[src/rtl/pc_redirect_ctrl.sv]
// PC redirect controller: arbitrates trap / mret / branch redirects into the
// PC counter, parks a redirect while fetch is busy, and handles debug halt.
module pc_redirect_ctrl #(
    parameter int DATA_WIDTH = 32
) (
    input  logic                  clk_i,
    input  logic                  rst_i,
    input  logic                  bru_taken_i,
    input  logic [DATA_WIDTH-1:0] bru_target_i,
    input  logic                  trap_req_i,
    input  logic [DATA_WIDTH-1:0] trap_pc_i,
    input  logic [DATA_WIDTH-1:0] mtvec_i,
    input  logic                  mret_i,
    input  logic [DATA_WIDTH-1:0] mepc_i,
    input  logic                  hazard_stall_i,
    input  logic                  fetch_ready_i,
    input  logic                  halt_req_i,
    input  logic                  resume_i,
    output logic                  stall_o,
    output logic                  is_taken_o,
    output logic [DATA_WIDTH-1:0] bru_pc_o,
    output logic                  flush_o,
    output logic                  trap_ack_o,
    output logic [DATA_WIDTH-1:0] epc_o,
    output logic                  halted_o,
    output logic [15:0]           redirect_cnt_o
);

    typedef enum logic [1:0] {
        RUN  = 2'd0,
        PEND = 2'd1,
        HALT = 2'd2
    } state_e;

    state_e                state_q, state_d;
    logic [DATA_WIDTH-1:0] pend_q, pend_d;
    logic [DATA_WIDTH-1:0] epc_q, epc_d;
    logic                  halt_def_q, halt_def_d;
    logic [15:0]           cnt_q, cnt_d;

    logic                  sel_trap;
    logic                  sel_mret;
    logic                  sel_br;
    logic                  sel_req;
    logic [DATA_WIDTH-1:0] sel_tgt;

    function automatic logic [15:0] sat_inc16(input logic [15:0] v);
        return (v == 16'hFFFF) ? v : v + 16'd1;
    endfunction

    // Request selection: trap beats mret beats branch; only traps are seen in HALT.
    always_comb begin
        sel_trap = trap_req_i;
        sel_mret = ~trap_req_i & mret_i & (state_q == RUN);
        sel_br   = ~trap_req_i & ~mret_i & bru_taken_i & (state_q == RUN);
        sel_req  = sel_trap | sel_mret | sel_br;
        if (sel_trap) begin
            sel_tgt = mtvec_i;
        end else if (sel_mret) begin
            sel_tgt = mepc_i;
        end else begin
            sel_tgt = bru_target_i;
        end
    end

    // Next-state and redirect outputs; reset masks every redirect strobe.
    always_comb begin
        state_d    = state_q;
        pend_d     = pend_q;
        halt_def_d = halt_def_q;
        is_taken_o = 1'b0;
        flush_o    = 1'b0;
        trap_ack_o = 1'b0;
        bru_pc_o   = sel_tgt;

        case (state_q)
            RUN, HALT: begin
                if (sel_req) begin
                    flush_o    = 1'b1;
                    trap_ack_o = sel_trap;
                    if (fetch_ready_i) begin
                        is_taken_o = 1'b1;
                        state_d    = RUN;
                    end else begin
                        pend_d  = sel_tgt;
                        state_d = PEND;
                    end
                end else if (state_q == HALT) begin
                    if (resume_i) begin
                        state_d = RUN;
                    end
                end else if (halt_req_i) begin
                    state_d = HALT;
                end
            end
            PEND: begin
                // A trap arriving while parked replaces the stale target outright.
                bru_pc_o   = trap_req_i ? mtvec_i : pend_q;
                is_taken_o = fetch_ready_i;
                if (trap_req_i) begin
                    flush_o    = 1'b1;
                    trap_ack_o = 1'b1;
                    pend_d     = mtvec_i;
                end
                if (fetch_ready_i) begin
                    state_d    = (halt_def_q | halt_req_i) ? HALT : RUN;
                    halt_def_d = 1'b0;
                end else begin
                    halt_def_d = halt_def_q | halt_req_i;
                end
            end
            default: begin
                state_d = RUN;
            end
        endcase

        if (rst_i) begin
            is_taken_o = 1'b0;
            flush_o    = 1'b0;
            trap_ack_o = 1'b0;
            state_d    = RUN;
            pend_d     = '0;
            halt_def_d = 1'b0;
        end
    end

    // Trap PC capture and saturating redirect count.
    always_comb begin
        epc_d = trap_ack_o ? trap_pc_i : epc_q;
        cnt_d = is_taken_o ? sat_inc16(cnt_q) : cnt_q;
    end

    // State, pending target, trap PC and counter registers.
    always_ff @(posedge clk_i) begin
        if (rst_i) begin
            state_q    <= RUN;
            pend_q     <= '0;
            halt_def_q <= 1'b0;
            epc_q      <= '0;
            cnt_q      <= '0;
        end else begin
            state_q    <= state_d;
            pend_q     <= pend_d;
            halt_def_q <= halt_def_d;
            epc_q      <= epc_d;
            cnt_q      <= cnt_d;
        end
    end

    assign stall_o        = (hazard_stall_i | ~fetch_ready_i | (state_q == HALT)) & ~is_taken_o;
    assign halted_o       = (state_q == HALT);
    assign epc_o          = epc_q;
    assign redirect_cnt_o = cnt_q;

endmodule

[config.mk]
export PLATFORM = asap7
export DESIGN_NAME = pc_redirect_ctrl
export DESIGN_NICKNAME = d
export VERILOG_FILES = /design/src/rtl/pc_redirect_ctrl.sv
export SDC_FILE = /design/constraint.sdc
export NUM_CORES = 1
export LEC_CHECK = 0
export BUFFER_PORTS_ARGS = -buffer_cell BUFx4_ASAP7_75t_R
export CORE_ASPECT_RATIO = 2
export CORE_MARGIN = 1
export CORE_UTILIZATION = 51
export CORNER = TC
export CTS_CLUSTER_DIAMETER = 50
export DETAILED_ROUTE_END_ITERATION = 10
export HOLD_SLACK_MARGIN = 15.0
export PLACE_DENSITY = 0.83
export SLEW_MARGIN = 20
export SYNTH_ARGS = -nofsm -noshare
export SYNTH_HDL_FRONTEND = slang
export SYNTH_SLANG_ARGS = --single-unit
[constraint.sdc]
# times in ps, capacitances in fF
create_clock -name clk_i -period 380 [get_ports clk_i]
set_input_delay 76 -clock clk_i [delete_from_list [all_inputs] [get_ports clk_i]]
set_output_delay 76 -clock clk_i [all_outputs]
set_load 2 [all_outputs]
==> results.md, run 1 <==
* Antenna Cells at 0
* Final Cycle Share at 106.6%
* Routed vias/inst at 6.919
* Worst path cell trace: INVx1 > OR4x1 > BUFx3 > AO21x1 > OA211x2 > AO21x1 > BUFx4f
* Slew headroom at between 60 and 70%
* DRC at 0
* Vias at 6421
* Reg2Reg Setup Slack at 53 ps
* Critical Path Start Type: register
* Die width at between 10 and 15 um
* Syn avg cell area at 0.1185 sq um
* Post-DP HPWL at 1453 um
* CTS clock-pin slew for the worst setup and hold paths at 30 ps
* Max Clock Freq at 2468 MHz
* Hold Buf Count CTS at 0
* Final worst slack at -25.18 ps
* Worst hold path depth at 2
* RSZ-0062 raised after global routing: true
* Total global routing overflow at 0
* Worst-margin pin slew at between 100 and 150 ps
* CTS tree: done
* Die height at approximately 19 um
* Placed cell count at about 900
* Leakage at 91.52 nW
* Vias in the first global route at 6407
* Clock Path Buffers at 2
* Slowest stage delay, CP at just under 60 ps
* Mapped cell area at about 71 sq um
* Sequential-to-total area share from yosys stat at around a third
* Hold_sp: rst_i
* Share of layout cells above drive strength 1 at 49.88%
* H-tree depth at 3
* Max Cap Viol at 0
* Status: complete, but fails checks
* Syn Inst Count at between 600 and 700
* Setup CP Type: reg -> out
* Ys async rst share at 0%
* Row Count at 61
* Count of input and output buffers at 221
* Clock sinks at 83
* IO Pins at between 200 and 250
* Reg2reg end: redirect_cnt_o[13]
* P per Cell Area at 7121 nW/um^2
* Total core area at between 100 and 150 sq um
* Die ar. at 193.8 sq um
* VDD IR max at 3150 uV
* Failing checks: negative setup slack
* Skew final at 5.603 ps
* Critical path's most frequent cell: AO21x1
* Max Slew Vio Count at 0
* DR WL/cell at around 2.1 um
* First-pass GRT wire length at 3065 um
* Worst Hold Endpoint: redirect_cnt_o[15]
* Synthesized net count at 738
* Library cells used by synthesis at 30
* DRT antenna net count at 0
* WL final at around 1900 um
* GR Util All Layers at 12.00%
* Setup crit end kind: output port
* Worst flop-to-flop path startpoint: redirect_cnt_o[3]
* Drt pass-1 iters at 4
* Synthesis-stage register bit count at slightly above 80
* Required @ worst endpoint at around 300 ps
* Min-delay worst type: in -> reg
* Area grow syn2layout at 38.52%
* Final setup fails at 32
* Fin. Hold Viols at 0
* Final Power at 0.0007027 W
* CTS buffer count at 9
* Largest net degree at the start of global routing at 78
* Initial Utilization at 52.01%
* Worst R2R Path Depth at 6
* Worst Path Arrival at 329 ps
* Root buffer cell: BUFx4
* DRT iter0 DRCs at 130
* Final #Nets at 938
* CP Max Fanout at 10
* Slowest cell on crit path: DFFHQNx1
* Skew-Pair Late Insertion Delay at 66 ps
* Final GP Congestion at 0.5368
* Synth warn at 1
* Fin crit period at around 410 ps
* Finished Layout Cells at 928
* Synth Flop Type: DFFHQNx1
[cell type report]
class / count / area (sq um)
repair buffers: 245 / 25.75
flip-flops and latches: 83 / 24.20
fillers: 735 / 38.29
inverters: 58 / 2.581
clock inverters: 5 / 0.7144
well taps: 122 / 3.558
multi-input cells: 404 / 40.44
clock buffers: 11 / 1.429
[metal layers]
layer	track usage, %	vias up	wire, um
M1	-	2527	-
M2	23.37	3351	633
M3	25.75	419	998
M4	3.916	124	160
M5	5.431	0	150
M6	0	0	0
M7	0	-	0
[synthesized netlist by cell type (all sizes together), types with 4 or more instances]
master  number  area share [%]
OAI21        4            0.65
AND2        10             1.2
OA21         6            0.86
OR3          6            0.76
OR2          5            0.61
BUF         57             6.0
OA211      107              18
NOR2         8            0.98
NAND2       99              12
AO21       105              13
AND4        34             4.9
DFFHQN      83              34
INV         58             3.6
[layout by cell type (no fill, tap or decap), drive strengths merged]
cell / n
NOR2: 8
AOI21: 1
AOI221: 1
OA211: 107
AO211: 1
OAI21: 4
NAND3: 1
OR3: 6
BUF: 256
OA21: 6
AO21: 105
DFFHQN: 83
AO221: 1
AND2: 11
OR2: 5
XNOR2: 2
AND4: 34
AOI211: 2
INV: 62
AND3: 3
OR4: 3
NAND2: 99
OR5: 3
AND5: 1
CKINVDC: 1
[registers in the layout, summed over array words and instances, names as in the netlist]
name / cells
epc_o: 32
halt_def_q: 1
pend_q: 32
redirect_cnt_o: 16
state_q: 2
[cell families after synthesis]
family	Yosys count	share of synthesized area [%]
and+or+nand+nor	173	22.55
xor gates and xnor gates	2	0.4707
AOI/OAI and AO/OA	228	33.40
buffers and inverters	115	9.599
DFF	83	33.97
[power breakdown]
part	internal [W]	total, W	switching (W)
clock	0.0000797	0.000181	0.000101
combinational	0.000132	0.000226	0.0000946
sequential	0.000280	0.000296	0.0000154
total	0.000492	0.000703	0.000211
[through the flow]
stage          hold slack [ps]  utilization, %  area, sq um  setup TNS (ps)  setup slack (ps)
6_report                 36.04           72.05        98.68          -647.2            -25.18
5_1_grt                  33.45           72.05        98.68           -1027            -37.50
4_1_cts                  34.48           71.85        98.42          -490.1            -26.01
3_5_place_dp             61.35           69.37        95.02               0             7.405
3_3_place_gp             60.56           69.37        95.02               0             9.611
2_1_floorplan            56.85               -        71.24               0             29.69
[what timing repair did]
action | in CTS | in global routing
endpoints found under the hold margin | 0 | 0
pin swaps | 0 | 1
cloned | 1 | 1
endpoints found under the setup margin | 32 | 33
resized for setup | 39 | 1
setup buffers | 5 | 2
[worst max path at each step]
stage,startpoint,end,slack [ps]
6_report,state_q[1],bru_pc_o[11],-25
2_1_floorplan,mret_i,bru_pc_o[24],30
4_1_cts,state_q[1],bru_pc_o[27],-26
3_5_place_dp,mret_i,bru_pc_o[27],7
5_1_grt,state_q[1],bru_pc_o[27],-37
3_3_place_gp,mret_i,bru_pc_o[14],10
[critical path: cells and delay by family (launching register included)]
| kind | cells | cell delay [ps] |
|---|---|---|
| DFF | 1 | 59 |
| and+or+nand+nor | 1 | 50 |
| buffers and inverters | 3 | 71 |
| AOI/OAI and AO/OA | 3 | 84 |
Note: power is estimated with default switching activity, not from simulation.
==> run 2, diff against run 1 <==
--- a/config.mk
+++ b/config.mk
@@ -5,10 +5,11 @@
 export SDC_FILE = /design/constraint.sdc
 export NUM_CORES = 1
 export LEC_CHECK = 0
+export ABC_AREA = 1
 export BUFFER_PORTS_ARGS = -buffer_cell BUFx4_ASAP7_75t_R
 export CORE_ASPECT_RATIO = 2
 export CORE_MARGIN = 1
-export CORE_UTILIZATION = 51
+export CORE_UTILIZATION = 52
 export CORNER = TC
 export CTS_CLUSTER_DIAMETER = 50
 export DETAILED_ROUTE_END_ITERATION = 10
==> results.md, run 2 <==
* Commonest non-fill, non-tap cell in the layout: BUFx4
* Synth Flop Type: DFFHQNx1
* Final GP Congestion at 0.5574 (+3.8%)
* Count of input and output buffers at 221 (unchanged)
* Clock network power share at 22.7% (-3.0 points)
* Fill count at 764 (+3.9%)
* Commonest non-fill, non-tap cells in the layout: BUFx4 (209), INVx1 (118), AOI21x1 (84)
* Post-synth top area share at 30.21% (-3.8 points)
* Multi-input combinational cell area at 47.05 sq um (+16%)
* Total global routing overflow at 0 (unchanged)
* Post-DP HPWL at 1565 um (+7.7%)
* Setup CP Type: reg -> out
* CTS clock-pin slew for the worst setup and hold paths at 25 ps (-4 ps)
* Int Pwr at 0.0005147 W (+4.6%)
* Worst Hold Endpoint: state_q[0]
* Reg2Reg Setup Slack at 54 ps (about the same)
* Syn avg cell area at 0.1188 sq um (+0.27%)
* M2 usage at 21.45% (-1.9 points)
* Slowest cell on crit path: DFFHQNx2
* Final worst slack at -18.98 ps (+6.196 ps)
* Max Clock Freq at 2506 MHz (+1.6%)
* Clock sinks at 83 (unchanged)
* Seq. cell area at 24.22 sq um (about the same)
* Final Cycle Share at 105.0% (-1.6 points)
* DR WL/cell at 1.960 um (-6.3%)
* Final Cell Area at 112.8 sq um (+14%)
* Worst R2R Path Depth at 12 (+6)
* Die height at 19.55 um (+4.5%)
* Critical Path Start Type: register
* Top cells by count, synth: INVx1 (121), AOI21x1 (84), DFFHQNx1 (83), OAI21x1 (71), NOR2x1 (53)
* DRC at 0 (unchanged)
* Area grow syn2layout at 40.84%
* Routed vias/inst at 6.459 (-6.7%)
* Max Cap Viol at 0 (unchanged)
* Slew headroom at 47.45% (-17 points)
* P per Cell Area at 6768 nW/um^2 (-5.0%)
* Skew-Pair Late Insertion Delay at 64 ps (-2 ps)
* Hold WS at 26.18 ps (-9.860 ps)
* Syn Inst Count at 674 (+12%)
* Placed cell area at 105.3 sq um (+11%)
* Library cells used by synthesis at 28 (-6.7%)
* Worst hold path depth at 2 (unchanged)
* Row Count at 64 (+4.9%)
* CP Max Fanout at 29 (+19)
* Min-delay worst type: in -> reg
* Mapped cell area at 80.10 sq um (+12%)
* Largest net degree at the start of global routing at 38 (-51%)
* Fin. Hold Viols at 0 (unchanged)
* Skew final at 4.005 ps (-1.599 ps)
* Final #Nets at 1055 (+12%)
* GR Util All Layers at 11.99% (-0.016 points)
* Initial Utilization at 52.99% (+0.98 points)
* Switching power at 0.0002488 W (+18%)
* Worst path cell trace: BUFx6f > NOR2x2 > INVx4 > BUFx12f > OA21x2 > AOI22x1 > INVx1 > BUFx4
* Area leader, netlist: DFFHQNx1
* DRT iter0 DRCs at 119 (-8.5%)
* First-pass GRT wire length at 3228 um (+5.3%)
* Placed cell count at 1001 (+11%)
* Synth warn at 1 (unchanged)
* Vias in the first global route at 6854 (+7.0%)
* GR Util M4 at 4.084% (+0.17 points)
* Sequential-to-total area share from yosys stat at 30.21% (-3.8 points)
* Setup TNS at -484.8 ps (+162.4 ps)
* Die ar. at 210.7 sq um (+8.7%)
* Share of layout cells above drive strength 1 at 45.50% (-4.4 points)
* Drt pass-1 iters at 3 (-1)
* Hold_sp: fetch_ready_i
* RSZ-0062 raised after global routing: true
* Max Slew Vio Count at 0 (unchanged)
* Synthesized net count at 811 (+9.9%)
* Setup Slack @ Placement at 23.46 ps (+16.05 ps)
* DRT antenna net count at 0 (unchanged)
* H-tree depth at 3 (unchanged)
* VDD IR max at 2759 uV (-12%)
* Synthesis-stage register bit count at 83 (unchanged)
* Setup crit end kind: output port
* Final setup fails at 34 (+6.3%)
* Most frequent cell after synthesis: INVx1
* Routing usage on M3 at 25.71% (-0.037 points)
* Worst-margin pin slew at 168.1 ps (+54.48 ps)
* Ys async rst share at 0% (unchanged)
* Hold Buf Count CTS at 0 (unchanged)
* Reg power frac at 38.1% (-4.0 points)
* CP top delay family: buffers and inverters
* Finished Layout Cells at 1051 (+13%)
* Die width at 10.78 um (+4.0%)
* Vias at 6788 (+5.7%)
* Reg2reg end: pend_q[30]
* Gr busiest metal: M3
* Slowest stage delay, CP at 68 ps (+9 ps)
* Fin crit period at 399.0 ps (-6.196 ps)
* Failing checks: negative setup slack
* WL final at 2060 um (+6.1%)
* Clock Path Buffers at 2 (unchanged)
* Total core area at 151.2 sq um (+10%)
* Top post-synthesis cells by area: DFFHQNx1 (30%), AOI21x1 (12%), OAI21x1 (10%)
* CTS tree: done
* Switching portion of total power at 32.58% (+2.6 points)
* Comb pwr share at 39.2% (+7.0 points)
* Antenna Cells at 0 (unchanged)
* Critical path buffer and inverter count at 5 (+2)
* IO Pins at 222 (unchanged)
* CTS buffer count at 9 (unchanged)
* Worst Path Arrival at 323 ps (-6 ps)
* Root buffer cell: BUFx4
* Leakage at 102.8 nW (+12%)
* Status: complete, but fails checks
* Required @ worst endpoint at 304 ps (about the same)
* Worst flop-to-flop path startpoint: state_q[0]
## run 2: cell types whose count changed in the layout (fill, tap and decap cells not counted), moves of 23 or more
cell	change
AOI21x1	+83
NOR2x2	+23
OA211x2	-75
BUFx3	+36
OAI21x1	+67
NOR2x1	+25
AO21x1	-91
OR3x1	+28
INVx1	+63
AND4x1	-32
AOI22x1	+33
NAND2x1	-79
OA21x2	+26
## run 2: worst reg2reg max path: stages, from the launching register on
cell and delay (ps):
DFFHQNx2 65, BUFx6f 21, BUFx3 16, BUFx6f 17, BUFx12f 18, NAND2x2 9, NOR2x1 15, OAI21x1 18
BUFx3 23, OAI21x1 18, BUFx6f 40, OAI21x1 33, AOI21x1 20
## run 2: kinds of logic after synthesis
kind of cell | after synthesis | share of synthesized area, %
compound gates | 267 | 39.12
buf+inv | 179 | 12.58
xor+xnor | 10 | 2.002
simple gates | 135 | 16.09
flops | 83 | 30.21
## run 2: layout make-up
type / instances / area share (%)
inverters: 124 / 4.911
clock inverters: 3 / 0.1938
flip-flops and latches: 83 / 21.47
multi-input cells: 412 / 41.70
clock buffers: 13 / 1.434
well taps: 128 / 3.308
repair buffers: 288 / 26.98
## run 2: stage by stage
stage               power [W]  util, %
global route        0.0007860    74.63
floorplan           0.0004773        -
global placement    0.0005696    69.69
CTS                 0.0007515    72.70
finish              0.0007635    74.63
detailed placement  0.0005729    69.69
## run 2: power groups by stage
stage	Clock [W]	Sequential (W)	Combinational, W
4_1_cts	0.000175	0.000291	0.000286
2_1_floorplan	0	0.000301	0.000176
6_report	0.000173	0.000291	0.000300
3_5_place_dp	0	0.000302	0.000271
3_3_place_gp	0	0.000302	0.000268
5_1_grt	0.000182	0.000292	0.000312
## run 2: routing by layer
metal  wire (um)  vias to the layer above
M7             0                        -
M6             0                        0
M5           183                        0
M4           198                      142
M3          1078                      425
M2           600                     3504
M1             -                     2717
## run 2: worst max path at each step
stage	startpoint	to	slack [ps]	depth (start not counted)
finish	state_q[0]	bru_pc_o[2]	-19	8
global route	state_q[0]	bru_pc_o[2]	-32	8
CTS	state_q[0]	bru_pc_o[11]	-21	9
detailed placement	mret_i	bru_pc_o[30]	23	9
global placement	mret_i	bru_pc_o[19]	26	9
floorplan	trap_req_i	bru_pc_o[10]	48	8
## run 2: what timing repair did
item / in CTS / in global routing
gates cloned: 2 / 0
pin swaps: 18 / 34
setup buffers: 11 / 21
gates resized for setup: 35 / 30
endpoints found under the setup margin: 32 / 35
==> run 3, diff against run 2 <==
--- a/config.mk
+++ b/config.mk
@@ -14,8 +14,8 @@
 export CTS_CLUSTER_DIAMETER = 50
 export DETAILED_ROUTE_END_ITERATION = 10
 export HOLD_SLACK_MARGIN = 15.0
+export MAX_ROUTING_LAYER = M5
 export PLACE_DENSITY = 0.83
-export SLEW_MARGIN = 20
 export SYNTH_ARGS = -nofsm -noshare
 export SYNTH_HDL_FRONTEND = slang
 export SYNTH_SLANG_ARGS = --single-unit
==> results.md, run 3 (same netlist as run 2, synthesis figures left out) <==
* Status: complete, but fails checks
* Failing checks: negative setup slack
* Post-DP HPWL at 1572 um (+0.47%)
* Worst hold path depth at 2 (unchanged)
* Wire length on M4 at 168 um (-15%)
* Vias in the first global route at 6724 (-1.9%)
* Share of layout cells above drive strength 1 at 44.40% (-1.1 points)
* CTS clock-pin slew for the worst setup and hold paths at 27 ps (about the same)
* Die height at 19.55 um (unchanged)
* Max Slew Vio Count at 0 (unchanged)
* Clock network power share at 24.4% (+1.7 points)
* VDD IR max at 2494 uV (-9.6%)
* Commonest non-fill, non-tap cell in the layout: BUFx4
* Int Pwr at 0.0005263 W (+2.3%)
* Final setup fails at 32 (-5.9%)
* Post-layout util at 74.08% (-0.55 points)
* Skew final at 4.422 ps (+0.4169 ps)
* H-tree depth at 3 (unchanged)
* CTS tree: done
* Final GP Congestion at 0.6262 (+12%)
* IO Pins at 222 (unchanged)
* Final worst slack at -22.72 ps (-3.740 ps)
* Area grow syn2layout at 39.81%
* Switching power at 0.0002490 W (+0.12%)
* CP Max Fanout at 8 (-72%)
* M3 wire length at 1081 um (+0.28%)
* RSZ-0062 raised after global routing: true
* DRT antenna net count at 0 (unchanged)
* Worst-margin pin slew at 197.6 ps (+29.49 ps)
* Setup crit end kind: output port
* CTS buffer count at 9 (unchanged)
* DRC at 0 (unchanged)
* Row Count at 64 (unchanged)
* Largest net degree at the start of global routing at 38 (unchanged)
* Slew headroom at 38.24% (-9.2 points)
* Total core area at 151.2 sq um (unchanged)
* Leakage at 102.1 nW (-0.68%)
* WL final at 2054 um (-0.29%)
* Total global routing overflow at 0 (unchanged)
* Initial Utilization at 52.99% (unchanged)
* Die width at 10.78 um (unchanged)
* Count of input and output buffers at 221 (unchanged)
* DRT iter0 DRCs at 162 (+36%)
* Die ar. at 210.7 sq um (unchanged)
* Vias at 6825 (+0.55%)
* Clock Path Buffers at 2 (unchanged)
* Comb pwr share at 38.1% (-1.1 points)
* Min-delay worst type: in -> reg
* Switching portion of total power at 32.12% (-0.46 points)
* Root buffer cell: BUFx4
* Routed vias/inst at 6.519 (+0.93%)
* Worst Path Arrival at 327 ps (+4 ps)
* Placed cell count at 1001 (unchanged)
* Final #Nets at 1051 (-0.38%)
* M2 WL at 626 um (+4.3%)
* GR Util All Layers at 15.10% (+3.1 points)
* Reg power frac at 37.5% (-0.6 points)
* Clock sinks at 83 (unchanged)
* Final Cycle Share at 106.0% (+0.98 points)
* Skew-Pair Late Insertion Delay at 65 ps (about the same)
* Commonest non-fill, non-tap cells in the layout: BUFx4 (221), INVx1 (118), AOI21x1 (84)
* First-pass GRT wire length at 3135 um (-2.9%)
* P per Cell Area at 6924 nW/um^2 (+2.3%)
* Drt pass-1 iters at 3 (unchanged)
* Max Clock Freq at 2483 MHz (-0.93%)
* DR WL/cell at 1.962 um (about the same)
* Required @ worst endpoint at 304 ps (about the same)
* Hold Buf Count CTS at 0 (unchanged)
* Fin crit period at 402.7 ps (+3.740 ps)
* Worst R2R Path Depth at 12 (unchanged)
* Finished Layout Cells at 1047 (-0.38%)
* Antenna Cells at 0 (unchanged)
* Max Cap Viol at 0 (unchanged)
* Fin. Hold Viols at 0 (unchanged)
* Critical Path Start Type: register
* Setup CP Type: reg -> out
==> run 3: cell types whose count changed in the layout (fill, tap and decap cells not counted), sizes merged <==
cell / before / now
INV: 127 / 128
BUF: 301 / 296
==> run 3: final timing paths <==
kind / from / end / slack (ps)
worst max-delay path: state_q[0] / bru_pc_o[13] / -23
worst max register to register: state_q[0] / redirect_cnt_o[11] / 62
worst min register to register: redirect_cnt_o[15] / redirect_cnt_o[15] / 53
worst min-delay path: fetch_ready_i / state_q[0] / 25
==> run 3: power groups by stage <==
stage | Clock, W | Combinational, W | Sequential (W)
after floorplan | 0 | 0.000176 | 0.000301
after global placement | 0 | 0.000268 | 0.000302
after detailed placement | 0 | 0.000271 | 0.000302
after CTS | 0.000192 | 0.000276 | 0.000291
after global routing | 0.000199 | 0.000307 | 0.000292
final | 0.000189 | 0.000295 | 0.000291
==> run 3: worst max-delay path, stage by stage (launching register included) <==
cell and delay [ps]:
DFFHQNx2 64, BUFx3 24, AND2x4 24, NAND2x2 21, BUFx4 40, NOR2x1 17, OAI21x1 16, AOI22x1 15
INVx1 13, BUFx4 26
==> run 3: stage by stage <==
stage	instance area, sq um	setup WS (ps)	hold WS, ps	TNS (ps)	power (W)
finish	112.0	-22.72	25.02	-587.6	0.0007754
global route	112.0	-33.24	21.93	-955.0	0.0007982
CTS	108.2	-21.36	23.66	-588.4	0.0007589
detailed placement	105.3	23.55	53.49	0	0.0005731
global placement	105.3	25.56	53.06	0	0.0005695
floorplan	80.10	47.75	51.98	0	0.0004773
==> run 3: area by class of cell <==
| cell class | instances | area [sq um] |
|---|---|---|
| multi-input combinational | 412 | 46.58 |
| fill | 801 | 39.18 |
| timing repair buffer | 284 | 29.83 |
| sequential | 83 | 24.22 |
| inverter | 124 | 5.540 |
| tap | 128 | 3.732 |
| clock buffer | 12 | 1.764 |
| clock inverter | 4 | 0.3208 |
==> run 3: metal layers <==
layer	track usage (%)	part of all wire (%)	vias to the layer above
M1	-	-	2709
M2	21.39	30	3560
M3	25.02	53	415
M4	3.177	8.2	141
M5	6.651	8.6	0
M6	-	0	0
M7	-	0	-
==> run 3: timing repair <==
item	CTS	global route
gates cloned	0	3
gates resized for setup	11	29
endpoints found under the setup margin	32	35
pin swaps	2	25
setup buffers	2	25
